`config.mk`:
```
export PLATFORM = ihp-sg13g2
export DESIGN_NAME = reg_bank_uart_rw
export DESIGN_NICKNAME = d
export VERILOG_FILES = /design/src/rtl/reg_bank_uart_rw.sv
export SDC_FILE = /design/constraint.sdc
export NUM_CORES = 1
export LEC_CHECK = 0
export BUFFER_PORTS_ARGS = -buffer_cell sg13g2_buf_2
export CORE_MARGIN = 30
export CORE_UTILIZATION = 60
export DETAILED_ROUTE_END_ITERATION = 6
export HOLD_SLACK_MARGIN = 0.06
export MAX_ROUTING_LAYER = Metal4
export PLACE_DENSITY = 0.94
export SLEW_MARGIN = 0
export SYNTH_ARGS = -nofsm -noshare
export SYNTH_HDL_FRONTEND = slang
export SYNTH_SLANG_ARGS = --single-unit
```
`constraint.sdc`:
```
create_clock -name clk_in -period 1.9 [get_ports clk_in]
set_input_delay 0.38 -clock clk_in [delete_from_list [all_inputs] [get_ports clk_in]]
set_output_delay 0.38 -clock clk_in [all_outputs]
set_load 0.02 [all_outputs]
```
`src/rtl/reg_bank_uart_rw.sv`:
```
// UART-configured register bank: 2-byte write commands, 1-byte read commands, byte-wide read replies.
// Build option: define REG_BANK_READBACK_EN to enable read replies (SEND state and tx path).

module reg_bank_uart_rx #(
  parameter int CLKS_PER_BIT = 142
) (
  input  logic       clk_in,
  input  logic       rst_in_n,
  input  logic       rx_in,
  output logic       rx_dv,
  output logic [7:0] rx_data
);

  localparam int CNT_W = $clog2(CLKS_PER_BIT);
  localparam logic [CNT_W-1:0] BIT_LAST  = CNT_W'(CLKS_PER_BIT - 1);
  localparam logic [CNT_W-1:0] HALF_LAST = CNT_W'(CLKS_PER_BIT / 2 - 1);

  typedef enum logic [1:0] {R_IDLE, R_START, R_DATA, R_STOP} rx_state_t;

  rx_state_t        state_q;
  logic [1:0]       sync_q;
  logic [CNT_W-1:0] clk_cnt_q;
  logic [2:0]       bit_idx_q;
  logic [7:0]       data_q;
  logic             rx_s;

  assign rx_s    = sync_q[1];
  assign rx_data = data_q;

  // NOTE: state is updated with non-blocking assignments so every flop samples
  // the pre-edge value of its neighbours, exactly as the hardware does.
  always_ff @(posedge clk_in or negedge rst_in_n) begin
    if (!rst_in_n) begin
      sync_q    <= 2'b11;
      state_q   <= R_IDLE;
      clk_cnt_q <= '0;
      bit_idx_q <= '0;
      data_q    <= '0;
      rx_dv     <= 1'b0;
    end else begin
      sync_q <= {sync_q[0], rx_in};
      rx_dv  <= 1'b0;
      case (state_q)
        R_IDLE: begin
          clk_cnt_q <= '0;
          bit_idx_q <= '0;
          if (!rx_s) state_q <= R_START;
        end
        R_START: begin
          // Re-check the line at mid start bit to reject glitches.
          if (clk_cnt_q == HALF_LAST) begin
            clk_cnt_q <= '0;
            state_q   <= rx_s ? R_IDLE : R_DATA;
          end else begin
            clk_cnt_q <= clk_cnt_q + 1'b1;
          end
        end
        R_DATA: begin
          if (clk_cnt_q == BIT_LAST) begin
            clk_cnt_q <= '0;
            data_q    <= {rx_s, data_q[7:1]};
            bit_idx_q <= bit_idx_q + 1'b1;
            if (bit_idx_q == 3'd7) state_q <= R_STOP;
          end else begin
            clk_cnt_q <= clk_cnt_q + 1'b1;
          end
        end
        R_STOP: begin
          if (clk_cnt_q == BIT_LAST) begin
            clk_cnt_q <= '0;
            rx_dv     <= rx_s;
            state_q   <= R_IDLE;
          end else begin
            clk_cnt_q <= clk_cnt_q + 1'b1;
          end
        end
        default: state_q <= R_IDLE;
      endcase
    end
  end

endmodule

module reg_bank_uart_rw #(
  parameter int                    CLKS_PER_BIT = 142,
  parameter int                    NUM_REGS     = 8,
  parameter logic [NUM_REGS*8-1:0] RESET_VALS   = 64'h0000_0000_0000_C000,
  parameter int                    TIMEOUT_CLKS = 5680
) (
  input  logic                  clk_in,
  input  logic                  rst_in_n,
  input  logic                  rx_in,
  output logic [NUM_REGS*8-1:0] regs_out,
  output logic [NUM_REGS-1:0]   wr_strobe_out,
  output logic [7:0]            tx_data_out,
  output logic                  tx_valid_out,
  input  logic                  tx_ready_in,
  output logic                  err_out
);

  localparam int ADDR_W = $clog2(NUM_REGS);
  localparam int TO_W   = $clog2(TIMEOUT_CLKS);
  localparam logic [TO_W-1:0] TO_LAST    = TO_W'(TIMEOUT_CLKS - 1);
  localparam logic [7:0]      NUM_REGS_B = 8'(NUM_REGS);

`ifdef REG_BANK_READBACK_EN
  typedef enum logic [1:0] {S_IDLE, S_GET_DATA, S_SEND} state_t;
`else
  typedef enum logic [1:0] {S_IDLE, S_GET_DATA} state_t;
`endif

  state_t              state_q;
  logic [6:0]          cmd_addr_q;
  logic [ADDR_W-1:0]   cmd_idx;
  logic [TO_W-1:0]     to_cnt_q;
  logic [7:0]          regs_q [NUM_REGS];
  logic [NUM_REGS-1:0] wr_strobe_q;
  logic                err_q;
  logic                tx_valid_q;
  logic [7:0]          tx_data_q;
  logic                rx_dv;
  logic [7:0]          rx_data;

  reg_bank_uart_rx #(.CLKS_PER_BIT(CLKS_PER_BIT)) u_rx (
    .clk_in  (clk_in),
    .rst_in_n(rst_in_n),
    .rx_in   (rx_in),
    .rx_dv   (rx_dv),
    .rx_data (rx_data)
  );

  function automatic logic in_range(input logic [6:0] addr);
    return {1'b0, addr} < NUM_REGS_B;
  endfunction

  assign cmd_idx = cmd_addr_q[ADDR_W-1:0];

  // NOTE: the bank is built from flops, not RAM, so every entry takes its
  // reset image on rst_in_n; downstream logic relies on those defaults.
  always_ff @(posedge clk_in or negedge rst_in_n) begin
    if (!rst_in_n) begin
      state_q     <= S_IDLE;
      cmd_addr_q  <= '0;
      to_cnt_q    <= '0;
      wr_strobe_q <= '0;
      err_q       <= 1'b0;
      tx_valid_q  <= 1'b0;
      tx_data_q   <= '0;
      for (int i = 0; i < NUM_REGS; i++) regs_q[i] <= RESET_VALS[8*i +: 8];
    end else begin
      wr_strobe_q <= '0;
      err_q       <= 1'b0;
      case (state_q)
        S_IDLE: begin
          if (rx_dv) begin
            cmd_addr_q <= rx_data[6:0];
            to_cnt_q   <= '0;
            if (!rx_data[7]) begin
              state_q <= S_GET_DATA;
`ifdef REG_BANK_READBACK_EN
            end else if (in_range(rx_data[6:0])) begin
              state_q <= S_SEND;
`endif
            end else begin
              err_q <= 1'b1;
            end
          end
        end
        S_GET_DATA: begin
          // A data byte landing on the timeout cycle wins over the timeout.
          if (rx_dv) begin
            state_q <= S_IDLE;
            if (in_range(cmd_addr_q)) begin
              regs_q[cmd_idx]      <= rx_data;
              wr_strobe_q[cmd_idx] <= 1'b1;
            end else begin
              err_q <= 1'b1;
            end
          end else if (to_cnt_q == TO_LAST) begin
            err_q   <= 1'b1;
            state_q <= S_IDLE;
          end else begin
            to_cnt_q <= to_cnt_q + 1'b1;
          end
        end
`ifdef REG_BANK_READBACK_EN
        S_SEND: begin
          if (rx_dv) err_q <= 1'b1;
          if (!tx_valid_q) begin
            tx_valid_q <= 1'b1;
            tx_data_q  <= regs_q[cmd_idx];
          end else if (tx_ready_in) begin
            tx_valid_q <= 1'b0;
            state_q    <= S_IDLE;
          end
        end
`endif
        default: state_q <= S_IDLE;
      endcase
    end
  end

  for (genvar g = 0; g < NUM_REGS; g++) begin : g_regs_out
    assign regs_out[8*g +: 8] = regs_q[g];
  end

  assign wr_strobe_out = wr_strobe_q;
  assign err_out       = err_q;

`ifdef REG_BANK_READBACK_EN
  assign tx_valid_out = tx_valid_q;
  assign tx_data_out  = tx_data_q;
`else
  logic unused_tx;
  assign unused_tx    = tx_ready_in ^ tx_valid_q ^ (^tx_data_q);
  assign tx_valid_out = 1'b0;
  assign tx_data_out  = '0;
`endif

endmodule

```
`ihp-sg13g2_excerpts/config.mk`:
```
# Some lines of ihp-sg13g2/config.mk
# A value set with ?= is a default, which the design's own settings replace.
export DONT_USE_CELLS += \
sg13g2_lgcp_1 \
sg13g2_sighold \
sg13g2_slgcp_1 \
sg13g2_dfrbp_2
export IO_PLACER_V ?= Metal2
export IO_PLACER_H ?= Metal3
export MIN_ROUTING_LAYER    ?= Metal2
export MAX_ROUTING_LAYER    ?= Metal5
```
`ihp-sg13g2_excerpts/tech.lef`:
```
# Some lines of ihp-sg13g2/lef/sg13g2_tech.lef
LAYER Metal1
  TYPE ROUTING ;
  DIRECTION HORIZONTAL ;
  PITCH 0.42 ;
  WIDTH 0.16 ;
END Metal1
LAYER Metal2
  TYPE ROUTING ;
  DIRECTION VERTICAL ;
  PITCH 0.48 ;
  WIDTH 0.20 ;
END Metal2
LAYER Metal3
  TYPE ROUTING ;
  DIRECTION HORIZONTAL ;
  PITCH 0.42 ;
  WIDTH 0.20 ;
END Metal3
LAYER Metal4
  TYPE ROUTING ;
  DIRECTION VERTICAL ;
  PITCH 0.48 ;
  WIDTH 0.20 ;
END Metal4
LAYER Metal5
  TYPE ROUTING ;
  DIRECTION HORIZONTAL ;
  PITCH 0.42 ;
  WIDTH 0.20 ;
END Metal5
# Some lines of ihp-sg13g2/lef/sg13g2_stdcell.lef
SITE CoreSite
  CLASS CORE ;
  SIZE 0.48 BY 3.78 ;
END CoreSite
```
`ihp-sg13g2_excerpts/setRC.tcl`:
```
# Some lines of ihp-sg13g2/setRC.tcl
# kohm/um and pF/um, for estimates until the routed wires are extracted.
set_layer_rc -layer Metal2 -resistance 2.53519E-03 -capacitance 1.69121E-04
set_layer_rc -layer Metal3 -resistance 1.54329E-03 -capacitance 1.82832E-04
set_layer_rc -layer Metal4 -resistance 6.31424E-04 -capacitance 1.66454E-04
set_layer_rc -layer Metal5 -resistance 6.84051E-04 -capacitance 8.57431E-05
set_wire_rc -signal -resistance 2.07259E-03 -capacitance 1.73072E-04
set_wire_rc -clock -resistance 2.48603E-03 -capacitance 1.44812E-04
```
`ihp-sg13g2_excerpts/cells.lib`:
```
/* Parts of the Liberty data used for synthesis and timing (excerpt, values as in the source).
   Cells: for some kinds of gate, the type with the most total area after synthesis. It also covers
   part of the worst setup path after layout. Some of that path's arcs have their delay table, with
   only the index points near the path's slews and loads. Where several tables fit an arc's edges,
   the slowest sets its delay; tables that set no delay on this path are left out. Other cells,
   attributes and tables are omitted. */
/* ihp-sg13g2/lib/sg13g2_stdcell_typ_1p20V_25C.lib */
library (sg13g2_stdcell_typ_1p20V_25C) {
  delay_model : table_lookup;
  capacitive_load_unit (1,pf);
  leakage_power_unit : "1pW";
  time_unit : "1ns";
  voltage_unit : "1V";
  input_threshold_pct_fall : 50;
  input_threshold_pct_rise : 50;
  nom_temperature : 25;
  nom_voltage : 1.2;
  output_threshold_pct_fall : 50;
  output_threshold_pct_rise : 50;
  slew_lower_threshold_pct_fall : 20;
  slew_lower_threshold_pct_rise : 20;
  slew_upper_threshold_pct_fall : 80;
  slew_upper_threshold_pct_rise : 80;
  operating_conditions (sg13g2_stdcell_typ_1p20V_25C) {
    process : 1;
    temperature : 25;
    voltage : 1.2;
  }
  lu_table_template (TIMING_DELAY_7x7ds1) {
    variable_1 : input_net_transition;
    variable_2 : total_output_net_capacitance;
  }
  cell (sg13g2_dfrbpq_1) {
    area : 48.9888;
    cell_leakage_power : 510.516;
    pin (Q) {
      direction : "output";
      function : "IQ";
      max_capacitance : 0.3;
      timing () {
        related_pin : "CLK";
        timing_sense : non_unate;
        timing_type : rising_edge;
        cell_fall (TIMING_DELAY_7x7ds1) {
          index_1 ("0.0186, 0.0966, 0.174");
          index_2 ("0.001, 0.0234");
          values ( \
            "0.154285, 0.209118", \
            "0.191894, 0.246853", \
            "0.217177, 0.272107" \
          );
        }
      }
    }
    pin (CLK) {
      direction : "input";
      capacitance : 0.00276968;
    }
    pin (D) {
      direction : "input";
      capacitance : 0.00141962;
    }
    pin (RESET_B) {
      direction : "input";
      capacitance : 0.00508666;
    }
    ff (IQ,IQN) {
      clear : "RESET_B'";
      clocked_on : "CLK";
      next_state : "D";
    }
  }
  cell (sg13g2_mux2_1) {
    area : 18.144;
    cell_leakage_power : 246.339;
    pin (X) {
      direction : "output";
      function : "(!S*A0)+(S*A1)";
      max_capacitance : 0.3;
      timing () {
        related_pin : "S";
        timing_sense : negative_unate;
        timing_type : combinational;
        when : "(A0 * !A1)";
        cell_fall (TIMING_DELAY_7x7ds1) {
          index_1 ("0.174, 0.3294, 0.6408");
          index_2 ("0.001, 0.0234, 0.039");
          values ( \
            "0.193266, 0.259153, 0.295551", \
            "0.223782, 0.289763, 0.326061", \
            "0.268417, 0.334422, 0.370815" \
          );
        }
      }
    }
    pin (A0) {
      direction : "input";
      capacitance : 0.00278055;
    }
    pin (A1) {
      direction : "input";
      capacitance : 0.00288461;
    }
    pin (S) {
      direction : "input";
      capacitance : 0.00505031;
    }
  }
  cell (sg13g2_nand4_1) {
    area : 10.8864;
    pin (Y) {
      direction : "output";
      function : "!(A*B*C*D)";
      max_capacitance : 0.3;
      timing () {
        related_pin : "D";
        timing_sense : negative_unate;
        timing_type : combinational;
        cell_fall (TIMING_DELAY_7x7ds1) {
          index_1 ("0.0966, 0.174, 0.3294");
          index_2 ("0.0234, 0.039");
          values ( \
            "0.289985, 0.412895", \
            "0.313436, 0.436884", \
            "0.354015, 0.480567" \
          );
        }
      }
    }
    pin (A) {
      direction : "input";
      capacitance : 0.00287103;
    }
    pin (B) {
      direction : "input";
      capacitance : 0.00301034;
    }
    pin (C) {
      direction : "input";
      capacitance : 0.00302907;
    }
    pin (D) {
      direction : "input";
      capacitance : 0.00299934;
    }
  }
  cell (sg13g2_nor3_2) {
    area : 16.3296;
    pin (Y) {
      direction : "output";
      function : "!(A+B+C)";
      max_capacitance : 0.6;
      timing () {
        related_pin : "C";
        timing_sense : negative_unate;
        timing_type : combinational;
        cell_rise (TIMING_DELAY_7x7ds1) {
          index_1 ("0.3294, 0.6408");
          index_2 ("0.0468, 0.078");
          values ( \
            "0.372808, 0.514885", \
            "0.469908, 0.631673" \
          );
        }
      }
    }
    pin (A) {
      direction : "input";
      capacitance : 0.00575969;
    }
    pin (B) {
      direction : "input";
      capacitance : 0.0057518;
    }
    pin (C) {
      direction : "input";
      capacitance : 0.00557185;
    }
  }
  cell (sg13g2_nor4_2) {
    area : 21.7728;
    pin (Y) {
      direction : "output";
      function : "!(A+B+C+D)";
      max_capacitance : 0.6;
      timing () {
        related_pin : "A";
        timing_sense : negative_unate;
        timing_type : combinational;
        cell_rise (TIMING_DELAY_7x7ds1) {
          index_1 ("0.0186, 0.0966");
          index_2 ("0.001, 0.0468");
          values ( \
            "0.111204, 0.386114", \
            "0.13666, 0.41212" \
          );
        }
      }
    }
    pin (A) {
      direction : "input";
      capacitance : 0.00575888;
    }
    pin (B) {
      direction : "input";
      capacitance : 0.00571716;
    }
    pin (C) {
      direction : "input";
      capacitance : 0.00567206;
    }
    pin (D) {
      direction : "input";
      capacitance : 0.00553397;
    }
  }
  cell (sg13g2_o21ai_1) {
    area : 9.072;
    cell_leakage_power : 126.64;
    pin (Y) {
      direction : "output";
      function : "!((A1+A2)*B1)";
      max_capacitance : 0.3;
    }
    pin (A1) {
      direction : "input";
      capacitance : 0.00337155;
    }
    pin (A2) {
      direction : "input";
      capacitance : 0.0033406;
    }
    pin (B1) {
      direction : "input";
      capacitance : 0.00320963;
    }
  }
}
```
Word-level counts from Yosys, hierarchy flattened
Cells that the tools add are included.

Bitwise gates (word level): 1. Multiply operators: 0. $add $sub $neg: 3. Div/mod/pow operators: 0. Muxes and demuxes: 37. $lt $le $gt $ge: 5. Shift-type cells: 0. Equality and inequality tests: 18. Reductions and logical operators: 14.

Operator list (count): 64-bit bitwise mux (1); 8-bit two-way mux (6); 13-bit two-way mux (3); 13-bit one-hot mux with 2 select lines (1); 8-bit demux with 3-bit select (1); 8-bit one-hot mux with 3 select lines (1); 2-bit two-way mux (10); 13-bit by 1-bit adder with 13-bit output (second input constant) (1); 13-bit == test (second input constant) (1); 2-bit by 1-bit != test with 1-bit output (second input constant) (5); 8-bit by 1-bit adder with 8-bit output (second input constant) (1); 8-bit by 7-bit == test with 1-bit output (second input constant) (1); 8-bit == test (second input constant) (1); 1-bit two-way mux (8); 2-bit != test (second input constant) (4); 2-bit one-hot mux with 4 select lines (1); 7-bit by 4-bit less-than comparator with 1-bit output (second input constant) (1); 3-bit one-hot mux with 2 select lines (1); 2-bit AND reduction (3); 3-bit AND reduction (2); 5-bit AND reduction (1); 2-bit by 1-bit == test with 1-bit output (second input constant) (2); 2-bit == test (second input constant) (2); 4-bit >= comparator (second input constant) (1); 16 further kinds (19).

RAM bits: 0. Bits of input ports: 4. Word-level logic and storage cells: 97. Memories kept: 0. Memory bits (read-only): 0. Flip-flop bits (word level): 119. Output and inout port bits: 82. Bits in latches: 0.

Logic depth before layout (Yosys ltp)
Depth in word-level cells: 7. Gate-level depth with buffers: 6. Gate-level depth less buffers: 4.

By module
A second synthesis with hierarchy kept.

Cell total of the unflattened synthesis: 419. Area total of the unflattened synthesis: 9269.7 µm².

By module, submodules not included: reg_bank_uart_rw (seq. area each 4604.9 µm², times used 1, area each 7263.0 µm², cells an instance 314); reg_bank_uart_rx (seq. area each 1175.7 µm², times used 1, area each 2006.7 µm², cells an instance 105).

Worst setup path before layout
OpenSTA, ideal clock, no wires.

Path kind: reg2reg. From: register cmd_addr_q[3]. To: register regs_q, in the netlist regs_out[10]. Path slack: 0.593 ns. Stages on the path, launching flop included: 5. Library setup time: 0.122 ns. Clock period less this slack: 1.307 ns. Required time: 1.778 ns. Arrival time: 1.185 ns. Path buffers: 0. Cell sequence: dfrbpq_1 > nor4_2 > nand4_1 > nor3_2 > mux2_1.

Word-level cells in the longest chain between the ends: 2.

RTL lines: start: declaration (line 113) `logic [6:0] cmd_addr_q;`; start signal: assignment (line 156) `cmd_addr_q <= rx_data[6:0];`; 7-bit by 4-bit less-than comparator with 1-bit output (line 133) `return {1'b0, addr} < NUM_REGS_B;`; 3-bit AND reduction (no source line); end signal: indexed assignment (line 174) `regs_q[cmd_idx] <= rx_data;`; end: declaration (line 116) `logic [7:0] regs_q [NUM_REGS];`.

No other way between the ends. A chain may end at the register's enable or synchronous reset.

Final worst setup path
From: register cmd_addr_q[3]. To: register regs_q, in the netlist regs_out[11].

The elaborated chain is that of the path after synthesis.

Use of the excerpt's cells after synthesis
Instances and area: dfrbpq_1 (count 118, total area 5780.7 µm²); mux2_1 (count 82, total area 1487.8 µm²); o21ai_1 (count 20, total area 181.4 µm²); nand4_1 (count 13, total area 141.5 µm²); nor4_2 (count 1, total area 21.8 µm²); nor3_2 (count 1, total area 16.3 µm²); types not in the excerpt (24) (count 178, total area 1607.4 µm²); all cells (count 413, total area 9237.0 µm²).

Cell delays on the worst setup path of the routed design
Loads are pin plus wire capacitance. Wire resistance can move a delay away from a plain table lookup.

Path kind: reg2reg. Clock arrival at the launching flip-flop: 0.4191 ns.

Arcs: dfrbpq_1 (pins CLK -> Q, edge in and out rise -> fall, input wire delay 0.0000 ns, input transition 0.0355 ns, load 0.0141 pF, cell delay 0.1944 ns, output arrival 0.6136 ns); nor4_2 (pins A -> Y, edge in and out fall -> rise, input wire delay 0.0002 ns, input transition 0.0515 ns, load 0.0202 pF, cell delay 0.2371 ns, output arrival 0.8508 ns); nand4_1 (pins D -> Y, edge in and out rise -> fall, input wire delay 0.0002 ns, input transition 0.2208 ns, load 0.0299 pF, cell delay 0.3775 ns, output arrival 1.2285 ns); nor3_2 (pins C -> Y, edge in and out fall -> rise, input wire delay 0.0005 ns, input transition 0.3528 ns, load 0.0604 pF, cell delay 0.4414 ns, output arrival 1.6704 ns); mux2_1 (pins S -> X, edge in and out rise -> fall, input wire delay 0.0021 ns, input transition 0.4262 ns, load 0.0042 pF, cell delay 0.2472 ns, output arrival 1.9197 ns).

Arrival time: 1.9198 ns. Required time: 2.2015 ns. Path slack: 0.2817 ns.

==> impl.org <==
** Clock tree
- The tree built by TritonCTS fans out to 118 sinks.
- CTS root buffer :: sg13g2_buf_4
- Worst-path clk slew :: 40 ps
- CTS built an H-tree with a depth of 5.
- For the worst-skew pair, the clock arrives at the later sink with an insertion delay of 430 ps.
- Clock buffer count from CTS :: 49
- Clock buffer depth :: 3
- Once the clock tree was built, the setup fixing pass inserted 0 buffers.
- Clock tree from TritonCTS :: done

** Final layout
- Number of nets in the layout :: 568
- Compared with the post-synthesis result, the final layout area differs by 18.72%.
- The post-route netlist has 23.25% of its cells at a drive strength greater than 1.
- Post-route standard cell area excluding fillers :: 10970 sq um
- Measured on the finished design, the core utilization comes to 73.49%.
- Counting the fill cells in the layout gives 561.
- The number of antenna diodes in the final layout is 0.

** Route
- First-pass iteration count of the detailed router :: 4
- Detailed router's first-iteration violation count :: 283
- The detailed router placed 3820 vias in this run.
- DRC :: 0
- Dividing the detail-routed wire length by the instance count gives 34.20 um.
- Final ANT Viol Nets :: 0
- Wire length reported by the detailed router :: 19560 um
- Dividing the detail-routed via count by the number of cells gives 6.678.

** Placement
- The count of buffers added on input and output ports is 75.
- DP Wirelength :: 13290 um
- Prior to clock tree synthesis, the placed netlist has a worst setup slack of 370.7 ps.
- Once placement finished, the instance area stood at 10040 sq um.
- At the end of routability-driven placement, the weighted congestion stood at 0.6688.

** Worst setup path
- For the worst flop-to-flop path, the logic depth is 4.
- The worst setup path is launched from a flop.
- The worst setup path is captured at a flop.
- Peak fanout along the critical path :: 8
- STA puts the critical path data arrival time at 1920 ps.
- Critical Setup Path Class :: flop to flop
- Req. time, crit path :: 2200 ps

** Die
- The floorplan step set the die height to 184.1 um.
- Tap cell count :: 0
- After floorplanning, the core was divided into 32 placement rows.
- Core ar. :: 14920 sq um
- Die area :: 33880 sq um
- Measured along the x axis, the die boundary spans 184.1 um.
- I/O pin count :: 86
- Initial cell density of the core :: 61.90%

** STA
- Final setup vio count :: 0
- Setup slack on the critical path of the routed design comes to 281.7 ps.
- Hold Slack :: 196.1 ps
- Achievable clock frequency :: 0.6179 GHz
- The clock arrives with 9.029 ps of skew.
- Setup repair after global routing left no endpoint under its margin.
- Slew Viols, Final :: 0
- Measured against its own limit, the worst slew margin works out to 83.00%.
- Worst Tran Pin Value :: 426.2 ps
- The worst path uses 85.17% of the clock period.
- Max-fanout violation count :: 1
- Post-layout min period :: 1618 ps
- Total Negative Setup Slacks :: 0 ps
- Number of hold violations in the final report :: 0

** Synth
- Synthesis instantiated 30 different standard cells from the library.
- Sorting the synthesized cells by area gives the leading types as sg13g2_dfrbpq_1 (63%), sg13g2_mux2_1 (16%), sg13g2_o21ai_1 (2.0%).
- Total number of yosys warnings :: 1
- Post-synth top flop :: sg13g2_dfrbpq_1
- After synthesis the netlist holds a flip-flop and latch count of 118.
- Largest area contributor in the synthesized netlist :: sg13g2_dfrbpq_1
- In the synthesized netlist, the number of instances is 413.
- Mean Syn Cell Area :: 22.37 sq um
- In this run the biggest area consumer among cell types represents 62.58% of the synthesized area.
- The synthesized netlist occupies a cell area of 9237 sq um.
- After synthesis, flip-flops and latches occupy 62.58% of the total area.

** Run status
- The run finished, with violations left.
- Violations in the final reports :: fanout limit

** Pwr
- Flop pwr share :: 60.7%
- Across the VDD grid, the largest voltage drop is 6566 uV.
- For this design the ratio of total power to cell area is 519.1 nW/um^2.
- Summed over all nets, the switching power comes to 0.9506 mW.
- Power share of the clock group :: 36.0%
- The analysis attributes to cell leakage a power of 335.1 nW.
- Of the total power, combinational logic draws 3.3%.
- Switch share :: 16.70%
- The internal power of the cells totals 4.742 mW.

** Global routing
- The initial antenna violation count is 0.
- Summed over all layers, the global routing overflow is 0.
- Entering global routing, the biggest net connects 17 pins.
- Number of global-route vias before repair :: 3837
- For this run, the total global-route usage over all layers was measured as 10.74%.
- The first global-routing pass estimated 29330 um of wire.

** Min path
- The path class of the tightest hold or removal check is flop to flop.
- Hold Path Depth :: 0

** Flow run
- Max-Cap Viols :: 0
## routing by layer
metal	track usage, %	wire length (um)
Metal2	20.93	10730
Metal3	10.80	7732
Metal4	0.4590	1100
Metal5	-	0
## cell usage in the layout, fill, tap and decap left out, drive strengths merged, types with 7 or more instances in the layout
cell      n
inv      31
nor3      7
nor2b     8
and2     11
mux2     83
buf     170
dfrbpq  118
nand3    10
tielo     9
a21oi     7
nand4    13
nor2     23
nor4      7
o21ai    20
nand2    18
## final timing paths
path / start / endpoint / slack (ps)
worst min register to register: u_rx.sync_q[0] / u_rx.sync_q[1] / 200
worst min-delay path: u_rx.sync_q[0] / u_rx.sync_q[1] / 200
max in group asynchronous: rst_in_n / regs_out[50] / 1140
min in group asynchronous: rst_in_n / regs_out[20] / 320
worst max register to register: cmd_addr_q[3] / regs_out[11] / 280
worst max-delay path: cmd_addr_q[3] / regs_out[11] / 280
## area by class of cell
class / count / area [sq um] / area share [%]
multi-input cells: 243 / 3059 / 27.90
clock inverters: 10 / 54.43 / 0.4964
clock buffers: 49 / 856.4 / 7.809
repair buffers: 122 / 1036 / 9.447
inverters: 21 / 114.3 / 1.042
tie cells: 9 / 65.32 / 0.5956
flip-flops and latches: 118 / 5781 / 52.71
## flip-flops by register name (all words and copies together) (netlist names)
signal,count
u_rx.sync_q,2
state_q,1
err_out,1
u_rx.clk_cnt_q,8
to_cnt_q,13
u_rx.rx_data,8
wr_strobe_out,8
u_rx.rx_dv,1
regs_out,64
cmd_addr_q,7
u_rx.state_q,2
u_rx.bit_idx_q,3
## cells in the mapped netlist, types with 7 or more instances
master           instances
sg13g2_a21oi_1           7
sg13g2_and2_1           11
sg13g2_buf_1            22
sg13g2_dfrbpq_1        118
sg13g2_inv_1            21
sg13g2_mux2_1           82
sg13g2_nand2_1          18
sg13g2_nand3_1          10
sg13g2_nand4_1          13
sg13g2_nor2_1           20
sg13g2_nor2b_1           8
sg13g2_o21ai_1          20
## power by group through the flow
stage | logic, mW | clock network (mW) | registers (mW)
4_1_cts | 0.187 | 2.04 | 3.45
3_3_place_gp | 0.165 | 0 | 3.48
2_1_floorplan | 0.116 | 0 | 3.48
5_1_grt | 0.208 | 2.17 | 3.45
6_report | 0.189 | 2.05 | 3.45
3_5_place_dp | 0.178 | 0 | 3.49
## critical path, stage by stage, from the launching register on
cell             delay (ps)
sg13g2_dfrbpq_1         190
sg13g2_nor4_2           240
sg13g2_nand4_1          380
sg13g2_nor3_2           440
sg13g2_mux2_1           250
## what timing repair did
| item | in CTS | in global routing |
|---|---|---|
| hold buffers | 1 | 0 |
| gates resized for setup | 0 | 0 |
| hold endpoints to repair | 1 | 0 |
## metrics by stage
| step | cells | power, mW |
|---|---|---|
| 2_1_floorplan | 421 | 3.592 |
| 3_3_place_gp | 512 | 3.649 |
| 3_5_place_dp | 512 | 3.667 |
| 4_1_cts | 572 | 5.678 |
| 5_1_grt | 572 | 5.832 |
| 6_report | 572 | 5.693 |
## kinds of logic after synthesis
kind of cell           Yosys count  synth area share [%]
AO/OA/AOI/OAI                   34                 3.534
flip-flops                     118                 62.58
multiplexers                    83                 16.32
XOR/XNOR                         9                 1.414
other                            1               0.07857
buffers and inverters           51                 4.223
AND/OR/NAND/NOR                117                 11.84
No activity file was read; power rests on OpenSTA's default activity.
